`src/rtl/lut_pkg.sv`:
```
// Shared definitions for the programmable LUT function unit: loader states,
// table sizing and the default prime-minterm table.
package lut_pkg;

    typedef enum logic [1:0] {
        IDLE   = 2'd0,
        LOAD   = 2'd1,
        COMMIT = 2'd2
    } cfg_state_t;

    // Truth-table width for an n-input function (one bit per minterm).
    function automatic int table_width(input int n_in);
        return 1 << n_in;
    endfunction

    // Minterms 2,3,5,7,11,13 of a 4-input function.
    localparam logic [15:0] DEFAULT_TABLE_4 = 16'h28AC;

endpackage

```
`src/rtl/lut_cfg_loader.sv`:
```
// Serial truth-table loader: collects TABLE_W bits MSB-first into a shadow
// register and strobes commit once a complete table has been received.
module lut_cfg_loader
    import lut_pkg::*;
#(
    parameter int N_IN    = 4,
    parameter int TABLE_W = table_width(N_IN)
) (
    input  logic               clk,
    input  logic               rst_n,
    input  logic               cfg_start,
    input  logic               cfg_bit_valid,
    input  logic               cfg_bit,
    output logic [TABLE_W-1:0] shadow_table,
    output logic               commit,
    output logic               cfg_busy,
    output logic               cfg_done
);

    // One extra bit so the count reaches TABLE_W without wrapping.
    localparam int CNT_W = N_IN + 1;

    cfg_state_t         state_reg;
    logic [TABLE_W-1:0] shadow_reg;
    logic [CNT_W-1:0]   count_reg;
    logic               busy_reg;
    logic               done_reg;

    always_ff @(posedge clk or negedge rst_n) begin
        if (!rst_n) begin
            state_reg  <= IDLE;
            shadow_reg <= '0;
            count_reg  <= '0;
            busy_reg   <= 1'b0;
            done_reg   <= 1'b0;
        end else begin
            done_reg <= 1'b0;
            case (state_reg)
                IDLE: begin
                    if (cfg_start) begin
                        state_reg  <= LOAD;
                        busy_reg   <= 1'b1;
                        count_reg  <= '0;
                        shadow_reg <= '0;
                    end
                end
                LOAD: begin
                    // A restart takes priority; any bit offered alongside it is dropped.
                    if (cfg_start) begin
                        count_reg  <= '0;
                        shadow_reg <= '0;
                    end else if (cfg_bit_valid) begin
                        shadow_reg <= {shadow_reg[TABLE_W-2:0], cfg_bit};
                        count_reg  <= count_reg + 1'b1;
                        if (count_reg == CNT_W'(TABLE_W - 1)) begin
                            state_reg <= COMMIT;
                            busy_reg  <= 1'b0;
                            done_reg  <= 1'b1;
                        end
                    end
                end
                COMMIT: begin
                    state_reg <= IDLE;
                end
                default: begin
                    state_reg <= IDLE;
                    busy_reg  <= 1'b0;
                end
            endcase
        end
    end

    assign shadow_table = shadow_reg;
    assign commit       = done_reg;
    assign cfg_busy     = busy_reg;
    assign cfg_done     = done_reg;

endmodule

```
`src/rtl/lut_function_unit.sv`:
```
// Run-time programmable N-input Boolean function: registered table lookup
// with an atomically swapped truth table fed by the serial loader.
module lut_function_unit
    import lut_pkg::*;
#(
    parameter int                            N_IN       = 4,
    parameter logic [table_width(N_IN)-1:0]  INIT_TABLE = DEFAULT_TABLE_4
) (
    input  logic            clk,
    input  logic            rst_n,
    input  logic            in_valid,
    input  logic [N_IN-1:0] in_vec,
    output logic            f,
    output logic            out_valid,
    input  logic            cfg_start,
    input  logic            cfg_bit_valid,
    input  logic            cfg_bit,
    output logic            cfg_busy,
    output logic            cfg_done
);

    localparam int TABLE_W = table_width(N_IN);

    logic [TABLE_W-1:0] shadow_table;
    logic               commit;
    logic [TABLE_W-1:0] table_reg;
    logic               f_reg;
    logic               out_valid_reg;

    lut_cfg_loader #(
        .N_IN    (N_IN),
        .TABLE_W (TABLE_W)
    ) u_loader (
        .clk           (clk),
        .rst_n         (rst_n),
        .cfg_start     (cfg_start),
        .cfg_bit_valid (cfg_bit_valid),
        .cfg_bit       (cfg_bit),
        .shadow_table  (shadow_table),
        .commit        (commit),
        .cfg_busy      (cfg_busy),
        .cfg_done      (cfg_done)
    );

    // The lookup below reads table_reg before this edge's update, so a
    // request in the commit cycle still sees the old function.
    always_ff @(posedge clk or negedge rst_n) begin
        if (!rst_n) begin
            table_reg <= INIT_TABLE;
        end else if (commit) begin
            table_reg <= shadow_table;
        end
    end

    always_ff @(posedge clk or negedge rst_n) begin
        if (!rst_n) begin
            f_reg         <= 1'b0;
            out_valid_reg <= 1'b0;
        end else begin
            out_valid_reg <= in_valid;
            if (in_valid) begin
                f_reg <= table_reg[in_vec];
            end
        end
    end

    assign f         = f_reg;
    assign out_valid = out_valid_reg;

endmodule

```
`config.mk`:
```
export PLATFORM = ihp-sg13g2
export DESIGN_NAME = lut_function_unit
export DESIGN_NICKNAME = d
export VERILOG_FILES = /design/src/rtl/lut_pkg.sv /design/src/rtl/lut_cfg_loader.sv /design/src/rtl/lut_function_unit.sv
export SDC_FILE = /design/constraint.sdc
export NUM_CORES = 1
export LEC_CHECK = 0
export ABC_CLOCK_PERIOD_IN_PS = 1150
export BUFFER_PORTS_ARGS = -buffer_cell sg13g2_buf_4
export CAP_MARGIN = 40
export CORE_AREA = 18 18 110 113
export CTS_CLUSTER_DIAMETER = 30
export DETAILED_ROUTE_END_ITERATION = 8
export DIE_AREA = 0 0 128 131
export MAX_ROUTING_LAYER = Metal4
export PLACE_DENSITY_LB_ADDON = 0.12
export SYNTH_ARGS = -nofsm -noshare
export SYNTH_HDL_FRONTEND = slang
export SYNTH_HIERARCHICAL = 1
export SYNTH_SLANG_ARGS = --single-unit
```
`constraint.sdc`:
```
create_clock -name clk -period 1.15 [get_ports clk]
set_input_delay 0.0575 -clock clk [delete_from_list [all_inputs] [get_ports clk]]
set_output_delay 0.0575 -clock clk [all_outputs]
set_load 0.005 [all_outputs]
```
-- Yosys cells after proc, flatten, opt, wreduce, memory -nomap -nowiden
Cells that the tools add are included.
- order comparisons: 1
- equal/unequal tests: 8
- bitwise gates (word level): 1
- reduce and logical (&&, ||, !) cells: 5
- $add $sub $neg: 1
- multiplexer cells: 24
- operators by type and width (kind ; count):
    $mux W16 ; 3
    $pmux W16 S2 ; 1
    $mux W5 ; 3
    $pmux W5 S2 ; 1
    $mux W1 ; 9
    $mux W2 ; 4
    $ne A2 B2 Y1 const B ; 3
    $add A5 B1 Y5 const B ; 1
    $eq A5 B4 Y1 const B ; 1
    $lt A4 B5 Y1 const B ; 1
    $reduce_and A5 Y1 ; 1
    $bmux W1 S4 ; 1
    $pmux W2 S2 ; 1
    $reduce_and A4 Y1 ; 1
    $ne A3 B3 Y1 const B ; 1
    $pmux W1 S3 ; 1
    $reduce_and A3 Y1 ; 1
    $eq A2 B1 Y1 const B ; 1
    $eq A2 B2 Y1 const B ; 1
    $logic_not A2 Y1 ; 1
    $ne A2 B1 Y1 const B ; 1
    $reduce_bool A2 Y1 ; 1
    $not A1 Y1 ; 1
- input port bits: 10
- flip-flop bits (word level): 43
- logic and storage cells: 48
- output and inout port bits: 4

-- Logic depth before layout (Yosys ltp)
Gate-level depths: netlist (run 1).
- word-level depth: 5
- gate-level depth with buffers: 6

-- Hierarchy
The synthesis (run 1) kept the hierarchy.
- modules (own cells, without submodules) (module ; times used ; seq. area each (µm²) ; area each (µm²) ; cells each):
    lut_cfg_loader ; 1 ; 1224.7 ; 2162.8 ; 122
    lut_function_unit ; 1 ; 881.8 ; 1506.0 ; 69

-- Worst setup path after synthesis (run 1)
No wires, ideal clock.
- path kind: register -> register
- start point: register u_loader.state_reg[1]
- end point: register u_loader.done_reg (netlist: u_loader/cfg_done)
- clock period less this slack: 861 ps
- arrival: 725 ps
- cell stages (with the launch flop): 7
- required time: 1014 ps
- setup slack: 289 ps
- cell sequence: dfrbpq_1 buf_16 or2_1 or2_1 buf_8 buf_16 nor3_1
- longest elaborated chain between the ends: 2
- RTL lines (what ; line ; source):
    start: declaration ; lut_cfg_loader.sv:23 ; cfg_state_t state_reg;
    start signal: assignment ; lut_cfg_loader.sv:31 ; state_reg <= IDLE;
    start signal: assignment ; lut_cfg_loader.sv:41 ; state_reg <= LOAD;
    start signal: assignment ; lut_cfg_loader.sv:56 ; state_reg <= COMMIT;
    $eq A2 B1 Y1 ; lut_cfg_loader.sv:38 ; case (state_reg)
    $mux W1 ; lut_cfg_loader.sv:38 ;
    end signal: assignment ; lut_cfg_loader.sv:35 ; done_reg <= 1'b0;
    end signal: assignment ; lut_cfg_loader.sv:37 ; done_reg <= 1'b0;
    end signal: assignment ; lut_cfg_loader.sv:58 ; done_reg <= 1'b1;
    end: declaration ; lut_cfg_loader.sv:27 ; logic done_reg;
Every way passes these cells.
A chain may end at the register's enable or synchronous reset.

-- Final worst setup path (run 1)
- start point: register u_loader.state_reg[0]
- end point: register u_loader.count_reg[3]
- longest elaborated chain between the ends: 3
- RTL lines (what ; line ; source):
    $eq A2 B1 Y1 or $logic_not A2 Y1 (tied branches) ; lut_cfg_loader.sv:38 ;
    $ne A3 B3 Y1 (no source line) (tied with other cells) ; -- ;
    $reduce_and A3 Y1 (no source line) ; -- ;
    end signal: assignment ; lut_cfg_loader.sv:54 ; count_reg <= count_reg + 1'b1;
    end: declaration ; lut_cfg_loader.sv:25 ; logic [CNT_W-1:0] count_reg;
Parallel ways exist; a longest one is shown, timed or not.

==> results.md, run 1 <==
* Simple-Gate Fraction of Synth Area at 13.4%
* Routed Antenna Nets at 0
* YS warnings at 4
* Pleak at ~0.29 uW
* DR vias at 1,403
* CORE AREA at 0.00832 mm2
* CTS tree: built
* Clk sinks at 43
* Yosys cell types at 21
* Synth top area cells: dfrbpq_1, o21ai_1, mux2_1, buf_16, inv_1
* GR Overflow Total at 0
* Highest-count cells in the layout ignoring fill and taps: o21ai_1, dfrbpq_1, inv_1
* Drt via density at a little over 6
* DR iter-0 viols at 94
* Max Fclk at between 1000 and 1500 MHz
* DR WL Metal3 at approximately 2.2 mm
* Boundary Pins at 14
* Synthesis-stage register bit count at 43
* Final hold vios at 0
* HP Class: in -> async
* Metal4 GRT Util at 0%
* Worst-Margin Slew at ~0.28 ns
* Synth-to-Final Area Change at 8.06%
* Filler Cell Count at 480
* Inst Count DP at 213
* Setup Viol. Count Final at 0
* Layout net count at about 240
* Setup Crit Path Kind: reg -> reg
* DIE HEIGHT at 131 um
* Multiplexer share of the synthesized area at 7.02%
* Num rows at 24
* Outcome: completed
* Max Cap Viol at 0
* IO Port Bufs at 13
* Gate Count Post-Synth at 191
* Synthesized area at around 0.0037 mm2
* Largest stage delay, worst path at 0.30 ns
* Final std cells w/o fill at 229
* Routability cong. at between 0.5 and 0.6
* Storage element area at around 0.0021 mm2
* Routed wl Metal4 at approximately 66 um
* DIE AREA at 0.0168 mm2
* Worst vdd ir at 3.69 mV
* Metal3 Use GR at under 10%
* Worst EP arrival at 1.07 ns
* Xor and xnor area share after synthesis at 0%
* Wire length per cell at 22.5 um
* Compound-Gate Fraction of Synth Area at 12.8%
* RSZ-0062 raised after global routing: false
* Max-fanout violation count at 0
* Clock transition at the registers of the reported paths at around 0.050 ns
* Worst-skew pair later-pin latency at between 0.2 and 0.25 ns
* Starting Density at 44.1%
* Clock buffer count from CTS at 9
* Worst Path Max Fanout at 7
* Critical Path End Type: flop
* GR peak layer: Metal2
* Initial antenna violation count at 0
* Slowest cell on crit path: nand4_1
* Worst-case clock buffer depth at 2
* Area of the multi-input gates at 0.00122 mm2
* Vias in the first global route at 1,421
* Syn nets at 201
* Tap cells at 0
* CTS root buffer: buf_4
* Post-route setup TNS at 0 ns
* Cell taking the most area after synthesis: dfrbpq_1
* Total Power at 2780 uW
* Overall Global Routing Usage at 6.28%
* GR Util Metal2 at 11.9%
* Min Hold Slack at 0.0264 ns
* Die X at 128 um
* Cell-by-cell trace of the critical path: nand4_1 -> or4_1 -> nand3_1
* 1st-pass router iterations at 4
* Metal2 Routed Length at between 2 and 3 mm
* Tmin final at approximately 0.96 ns
* Top-area cell type share of the netlist area at 57.4%
* Final Slew Violations at 0
* H-tree levels at 3
* Proportion of layout cells with a drive suffix above 1 at 10.5%
* Sequential fraction of the synthesis area at 57.4%
* Worst slew margin at between 80% and 90%
* Data required, critical path at 1.27 ns
* DRC at 0
* First-pass GRT wire length at 8.42 mm
* Pin count of the biggest net entering global routing at 9
* Main combinational cell family by area after synthesis: simple AND/OR/NAND/NOR gates
* Antenna cell count at 0
* Pwr Density at 700 mW/mm2
* Final period utilization at 83.4%
* Clk_skew at 0.00537 ns
* Dpl hpwl at 3.91 mm
* CP Launch Type: flop
* Post-Syn Area per Cell at 19.2 um2
* Drt total wl at 5.15 mm
critical path: cells and delay by family (launching register included):
family           cells  cell delay [ns]
DFF                  1             0.25
and+or+nand+nor      3             0.59
cell type report:
type                            instances  share of cell area (%)
Clock buffer                            9                    3.30
Clock inverter                          5                   0.686
Inverter                               20                    2.75
Multi-Input combinational cell        116                    30.7
Sequential cell                        43                    53.1
Timing Repair Buffer                   36                    9.47
synthesized netlist by cell type:
library cell   n
dfrbpq_1      43
o21ai_1       43
inv_1         20
mux2_1        10
nand2_1       10
nand3_1       10
a21oi_1        7
nand2b_1       7
nor2_1         7
buf_1          5
nand4_1        4
or4_1          4
buf_16         3
nand3b_1       3
nor2b_1        3
or2_1          3
buf_2          2
buf_8          2
mux4_1         2
nor3_1         2
a21oi_2        1
path summary, 6_finish.rpt:
| path | start | slack [ns] | to | depth (start not counted) |
|---|---|---|---|---|
| hold / removal | rst_n | 0.03 | u_loader/shadow_table[4] | 1 |
| hold reg to reg | u_loader/shadow_table[5] | 0.29 | table_reg[5] | 1 |
| max in group asynchronous | rst_n | 0.72 | u_loader/shadow_table[6] | 3 |
| setup reg to reg | u_loader/state_reg[0] | 0.19 | u_loader/count_reg[3] | 3 |
| setup / recovery | u_loader/state_reg[0] | 0.19 | u_loader/count_reg[3] | 3 |
| min in group clk | in_vec[3] | 0.04 | f | 3 |
cell families after synthesis:
family | count (synthesis)
and+or+nand+nor | 53
AOI/OAI and AO/OA | 51
DFF | 43
buffers and inverters | 32
muxes | 12
layer usage:
| metal | part of all wire (%) | vias to the layer above |
|---|---|---|
| Metal1 | - | 762 |
| Metal5 | 0 | - |
| Metal2 | 56 | 624 |
| Metal4 | 1.3 | 0 |
| Metal3 | 43 | 17 |
power breakdown:
group / switching (uW) / internal [uW] / total (uW)
clock: 327 / 300 / 628
sequential: 9.54 / 2030 / 2030
combinational: 59.1 / 54.6 / 114
metrics by stage:
step                instance area [um2]  utilization (%)  setup slack (ns)
floorplan                          3670                -             0.289
detailed placement                 3770             45.4             0.202
finish                             3960             47.7             0.191
global placement                   3770             45.4             0.258
CTS                                3960             47.7             0.195
global route                       3960             47.7            0.0823
timing repair:
item / 4_1_cts / 5_1_grt
endpoints found under the hold margin: 2 / 0
setup buffers: 0 / 0
hold buffers: 2 / 0
gates resized for setup: 0 / 0
No activity file was read; power rests on OpenSTA's default activity.
==> run 2, diff against run 1 <==
ABC_CLOCK_PERIOD_IN_PS = 900   (was 1150)
clock period = 0.9 ns   (was 1.15 ns; I/O delays follow)
==> run 2 against run 1 <==
Effect of this change: cell area is 2.6% higher; clock power is 27% higher; global-route usage is 0.39 points higher; combinational power is 37% higher; sequential power is 28% higher; non-clock buffer count is 5 higher; sequential share of layout area is 1.3 points lower; die area stayed put; worst setup slack worse by 0.14 ns; flip-flop and latch count stayed put; core utilization is 1.2 points higher.
==> results.md, run 2 (same netlist as run 1, synthesis figures left out) <==
* Outcome: completed
* CP Launch Type: flop
* Hold buffers post-CTS at 2
* Final hold vios at 0
* Worst-skew pair later-pin latency at 0.22 ns
* Filler Cell Count at 494
* Routability cong. at 0.559
* GR peak layer: Metal2
* CORE AREA at 0.00832 mm2
* Starting Density at 44.1%
* Metal4 GRT Util at 0%
* Routed Antenna Nets at 0
* HP Class: in -> async
* Buf+Inv Stages, Crit Path at 1
* Pwr Density at 874 mW/mm2
* CTS root buffer: buf_4
* Max Cap Viol at 0
* Pin count of the biggest net entering global routing at 9
* Proportion of layout cells with a drive suffix above 1 at a little over an eighth
* H-tree levels at 3
* Critical path's top delay family: simple AND/OR/NAND/NOR gates
* DIE AREA at about 0.017 mm2
* Antenna cell count at 0
* Final std cells w/o fill at 234
* Dpl hpwl at 4.08 mm
* Highest-count cells in the layout ignoring fill and taps: o21ai_1, dfrbpq_1, buf_4
* DR iter-0 viols at 78
* Area of the multi-input gates at 0.00122 mm2
* Tap cells at 0
* Pleak at 0.284 uW
* Worst vdd ir at between 4 and 5 mV
* Cell-by-cell trace of the critical path: nand4_1 -> buf_1 -> or4_1 -> nand3_1
* Worst R2R Path Depth at 4
* Setup Crit Path Kind: reg -> reg
* Overall Global Routing Usage at 6.68%
* Worst-Margin Slew at between 0.2 and 0.25 ns
* Metal3 Use GR at 7.78%
* Critical Path End Type: flop
* Data required, critical path at 1.01 ns
* Die X at 128 um
* Setup slack, reg-to-reg at roughly 0.055 ns
* Largest stage delay, worst path at 0.23 ns
* CTS tree: built
* Storage element area at roughly 0.0021 mm2
* Max Fclk at between 1000 and 1500 MHz
* Max-fanout violation count at 0
* DIE HEIGHT at roughly 130 um
* Synth-to-Final Area Change at 10.8%
* Worst r2r src: u_loader/state_reg[0]
* IO Port Bufs at 13
* RSZ-0062 raised after global routing: false
* Clk sinks at 43
* Clock buffer count from CTS at 9
* Setup Viol. Count Final at 0
* Drt total wl at 5.40 mm
* Boundary Pins at 14
* Drt via density at 6.14
* Resize count post-CTS at 0
* 1st-pass router iterations at 4
* First-pass GRT wire length at 9.12 mm
* Worst Path Max Fanout at 6
* Initial antenna violation count at 0
* Worst EP arrival at 0.95 ns
* Clk_skew at 0.00257 ns
* R2R Path End: u_loader/count_reg[3]
* DR vias at around 1.4k
* Clock transition at the registers of the reported paths at 0.04 ns
* Tmin final at 0.845 ns
* Layout net count at 241
* Slowest cell on crit path: dfrbpq_1
* Final period utilization at 93.9%
* Final Slew Violations at 0
* Worst-case clock buffer depth at 2
* Inst Count DP at 218
* Post-CTS setup repair buffer count at 0
* Vias in the first global route at 1,505
* DRC at 0
* GR Overflow Total at 0
* Post-route setup TNS at 0 ns
* Num rows at 24
* Wire length per cell at 23.1 um
* Worst slew margin at 91.2%
* GR Util Metal2 at 12.0%
## run 2: cell types whose count changed in the layout (fill, tap and decap cells not counted), sizes merged
| cell | before | now |
|---|---|---|
| buf | 43 | 48 |
## run 2: worst register-to-register path: stages (launching register included)
cell,delay (ns)
dfrbpq_1,0.23
nand4_1,0.12
buf_1,0.13
or4_1,0.20
nand3_1,0.04
## run 2: metal layers
metal   wire (um)  up-vias
Metal3       2370       22
Metal5          0        -
Metal2       2970      642
Metal1          -      772
Metal4         57        0
## run 2: worst max-delay path by stage
stage	from	endpoint	cells after the start
2_1_floorplan	u_loader/state_reg[1]	u_loader/cfg_done	6
3_3_place_gp	u_loader/count_reg[0]	u_loader/count_reg[3]	4
3_5_place_dp	u_loader/state_reg[0]	u_loader/count_reg[3]	4
4_1_cts	u_loader/state_reg[0]	u_loader/count_reg[3]	4
5_1_grt	u_loader/count_reg[3]	u_loader/cfg_done	3
6_report	u_loader/state_reg[0]	u_loader/count_reg[3]	4
## run 2: per-stage QoR
stage / setup slack [ns] / hold slack, ns / utilization [%] / instance area, um2 / total power, uW
CTS: 0.0570 / 0.0344 / 48.9 / 4070 / 3580
global placement: 0.0977 / 0.146 / 46.6 / 3880 / 2780
finish: 0.0547 / 0.0379 / 48.9 / 4070 / 3550
global route: 0.00497 / 0.0241 / 48.9 / 4070 / 3670
detailed placement: 0.0772 / 0.148 / 46.6 / 3880 / 2780
floorplan: 0.0389 / 0.0772 / - / 3670 / 2710
## run 2: final cells by class
cell class	instances	area share, %
Multi-Input combinational cell	116	29.9
Inverter	20	2.68
Clock inverter	5	0.669
Sequential cell	43	51.8
Timing Repair Buffer	41	11.7
Clock buffer	9	3.21
## run 2: power by group
part | switching, uW | total (uW) | internal, uW
Sequential | 11.1 | 2600 | 2590
Clock | 412 | 796 | 384
Combinational | 78.0 | 156 | 78.2
Total | 501 | 3550 | 3050
==> run 3, diff against run 2 <==
ABC_CLOCK_PERIOD_IN_PS = 800   (was 900)
TNS_END_PERCENT = 100   (was unset)
clock period = 0.8 ns   (was 0.9 ns; I/O delays follow)
==> run 3 against run 2 <==
Effect of this change: the run now ends with negative setup slack unresolved; clock skew grew 0.0021 ns; via count grew 2.9%; clock power grew 18%; worst setup slack lost 0.056 ns; core utilization grew 2.6 points; critical endpoint is now u_loader/shadow_table[11]; highest routed layer unchanged.
==> results.md, run 3 (same netlist as run 1, synthesis figures left out) <==
* Wire length per cell at 22.1 um
* CTS tree: built
* GR Overflow Total at 0
* Most Frequent Cell on Critical Path: buf_8
* Tap cells at 0
* Dpl cell area at 0.00395 mm2
* Worst-Margin Slew at between 0.2 and 0.25 ns
* Stages on the worst setup path at 5
* Final hold vios at 0
* Pleak at 0.274 uW
* CTS root buffer: buf_4
* Filler Cell Count at about 480
* Slowest cell on crit path: dfrbpq_2
* 1st-pass router iterations at 4
* Overall Global Routing Usage at roughly 7%
* Worst Path Max Fanout at 8
* Starting Density at 44.1%
* HP Class: in -> reg
* Max layer used: Metal4
* Dpl hpwl at between 4 and 5 mm
* Critical Path Start: u_loader/state_reg[0]
* R2R Path End: u_loader/shadow_table[11]
* Cell-by-cell trace of the critical path: buf_8 -> nand2_2 -> or2_2 -> buf_8 -> o21ai_1
* Critical path's top delay family: simple AND/OR/NAND/NOR gates
* Initial antenna violation count at 0
* Pwr Density at 950 mW/mm2
* Worst R2R Path Depth at 5
* Die X at ~130 um
* Layout net count at 255
* Drt total wl at 5.51 mm
* CORE AREA at 0.00832 mm2
* Data required, critical path at 0.89 ns
* Clock buffer count from CTS at 9
* Worst-case clock buffer depth at 2
* Clk_skew at 0.00468 ns
* Boundary Pins at 14
* Worst vdd ir at between 5 and 6 mV
* Proportion of layout cells with a drive suffix above 1 at 18.4%
* RSZ-0062 raised after global routing: true
* Final std cells w/o fill at 250
* Worst r2r src: u_loader/state_reg[0]
* DIE HEIGHT at 131 um
* Worst slew margin at 90.6%
* Routed Antenna Nets at 0
* Metal2 Routed Length at 3.10 mm
* Critical Path End Type: flop
* Worst EP arrival at roughly 0.9 ns
* Largest stage delay, worst path at 0.20 ns
* H-tree levels at 3
* Worst-skew pair later-pin latency at 0.23 ns
* Final setup margin at -0.00153 ns
* Setup Viol. Count Final at 1
* Vias in the first global route at about 1.5k
* Pre-CTS setup slack at -0.00412 ns
* Final period utilization at 100%
* Buf+Inv Stages, Crit Path at 2
* Max-fanout violation count at 0
* DIE AREA at 0.0168 mm2
* Synth-to-Final Area Change at 16.7%
* Outcome: finished with violations
* IO Port Bufs at 13
* Routability cong. at 0.577
* Routed wl Metal4 at approximately 95 um
* Worst setup endpoint: u_loader/shadow_table[11]
* Num rows at 24
* Inst Count DP at 225
* CP Launch Type: flop
* Tmin final at between 0.8 and 0.9 ns
* Highest-count cells in the layout ignoring fill and taps: o21ai_1, dfrbpq_1, buf_1
* Failing checks: negative setup slack
* DR WL Metal3 at 2.32 mm
* Max Fclk at roughly 1200 MHz
* Clock transition at the registers of the reported paths at 0.05 ns
* Pin count of the biggest net entering global routing at 9
* DR vias at approximately 1.5k
* Final Slew Violations at 0
* Total Power at 4070 uW
* Drt via density at about 5.9
* Antenna cell count at 0
* Most common cell after layout, fill and taps aside: o21ai_1
* Clk sinks at 43
* DR iter-0 viols at 40
* DRC at 0
* Setup Crit Path Kind: reg -> reg
* Setup slack, reg-to-reg at -0.002 ns
* Max Cap Viol at 0
* Fin area at 0.00428 mm2
* First-pass GRT wire length at slightly above 9 mm
[run 3: cell count changes in the layout (fill, tap and decap cells not counted), sizes merged]
cell | previous run | this run
buf | 48 | 62
dlygate4sd3 | 2 | 4
[run 3: worst register-to-register path, stage delays in order (launching register included)]
cell and delay (ns):
dfrbpq_2 0.20, buf_8 0.07, nand2_2 0.04, or2_2 0.17, buf_8 0.10, o21ai_1 0.09
[run 3: power breakdown]
| group | internal [uW] | switching [uW] |
|---|---|---|
| Clock | 460 | 478 |
| Sequential | 2910 | 11.3 |
| Combinational | 110 | 96.0 |
[run 3: layout make-up]
cell class | count | area (um2) | area share [%]
sequential | 43 | 2120 | 49.4
multi-input combinational | 116 | 1240 | 28.9
timing repair buffer | 55 | 646 | 15.1
clock buffer | 11 | 145 | 3.39
inverter | 20 | 109 | 2.54
clock inverter | 5 | 27.2 | 0.636
[run 3: worst min-delay path by stage]
stage,start,to,slack (ns),depth (start not counted)
5_1_grt,cfg_start,u_loader/shadow_table[15],0.10,4
3_3_place_gp,in_valid,out_valid,0.14,1
3_5_place_dp,in_valid,out_valid,0.14,1
2_1_floorplan,in_valid,out_valid,0.07,0
6_report,cfg_start,u_loader/shadow_table[15],0.10,4
4_1_cts,rst_n,u_loader/shadow_table[15],0.008,1
[run 3: repair_timing]
| action | 4_1_cts | 5_1_grt |
|---|---|---|
| setup endpoints to repair | 9 | 27 |
| hold buffers | 2 | 2 |
| pin swaps | 4 | 8 |
| gates resized for setup | 4 | 8 |
| hold endpoints to repair | 2 | 3 |
| setup buffers | 3 | 2 |
[run 3: metrics by stage]
step	util, %	hold WS, ns	TNS, ns
floorplan	-	0.0722	-0.366
global placement	47.5	0.142	0
detailed placement	47.5	0.142	-0.00562
CTS	50.6	0.00841	-0.0364
global route	51.5	0.104	-0.616
finish	51.5	0.102	-0.00153
[run 3: layer usage]
layer | global-route usage (%) | vias to the layer above
Metal1 | - | 803
Metal2 | 12.7 | 656
Metal3 | 7.46 | 19
Metal4 | 0.0548 | 0
Metal5 | - | -
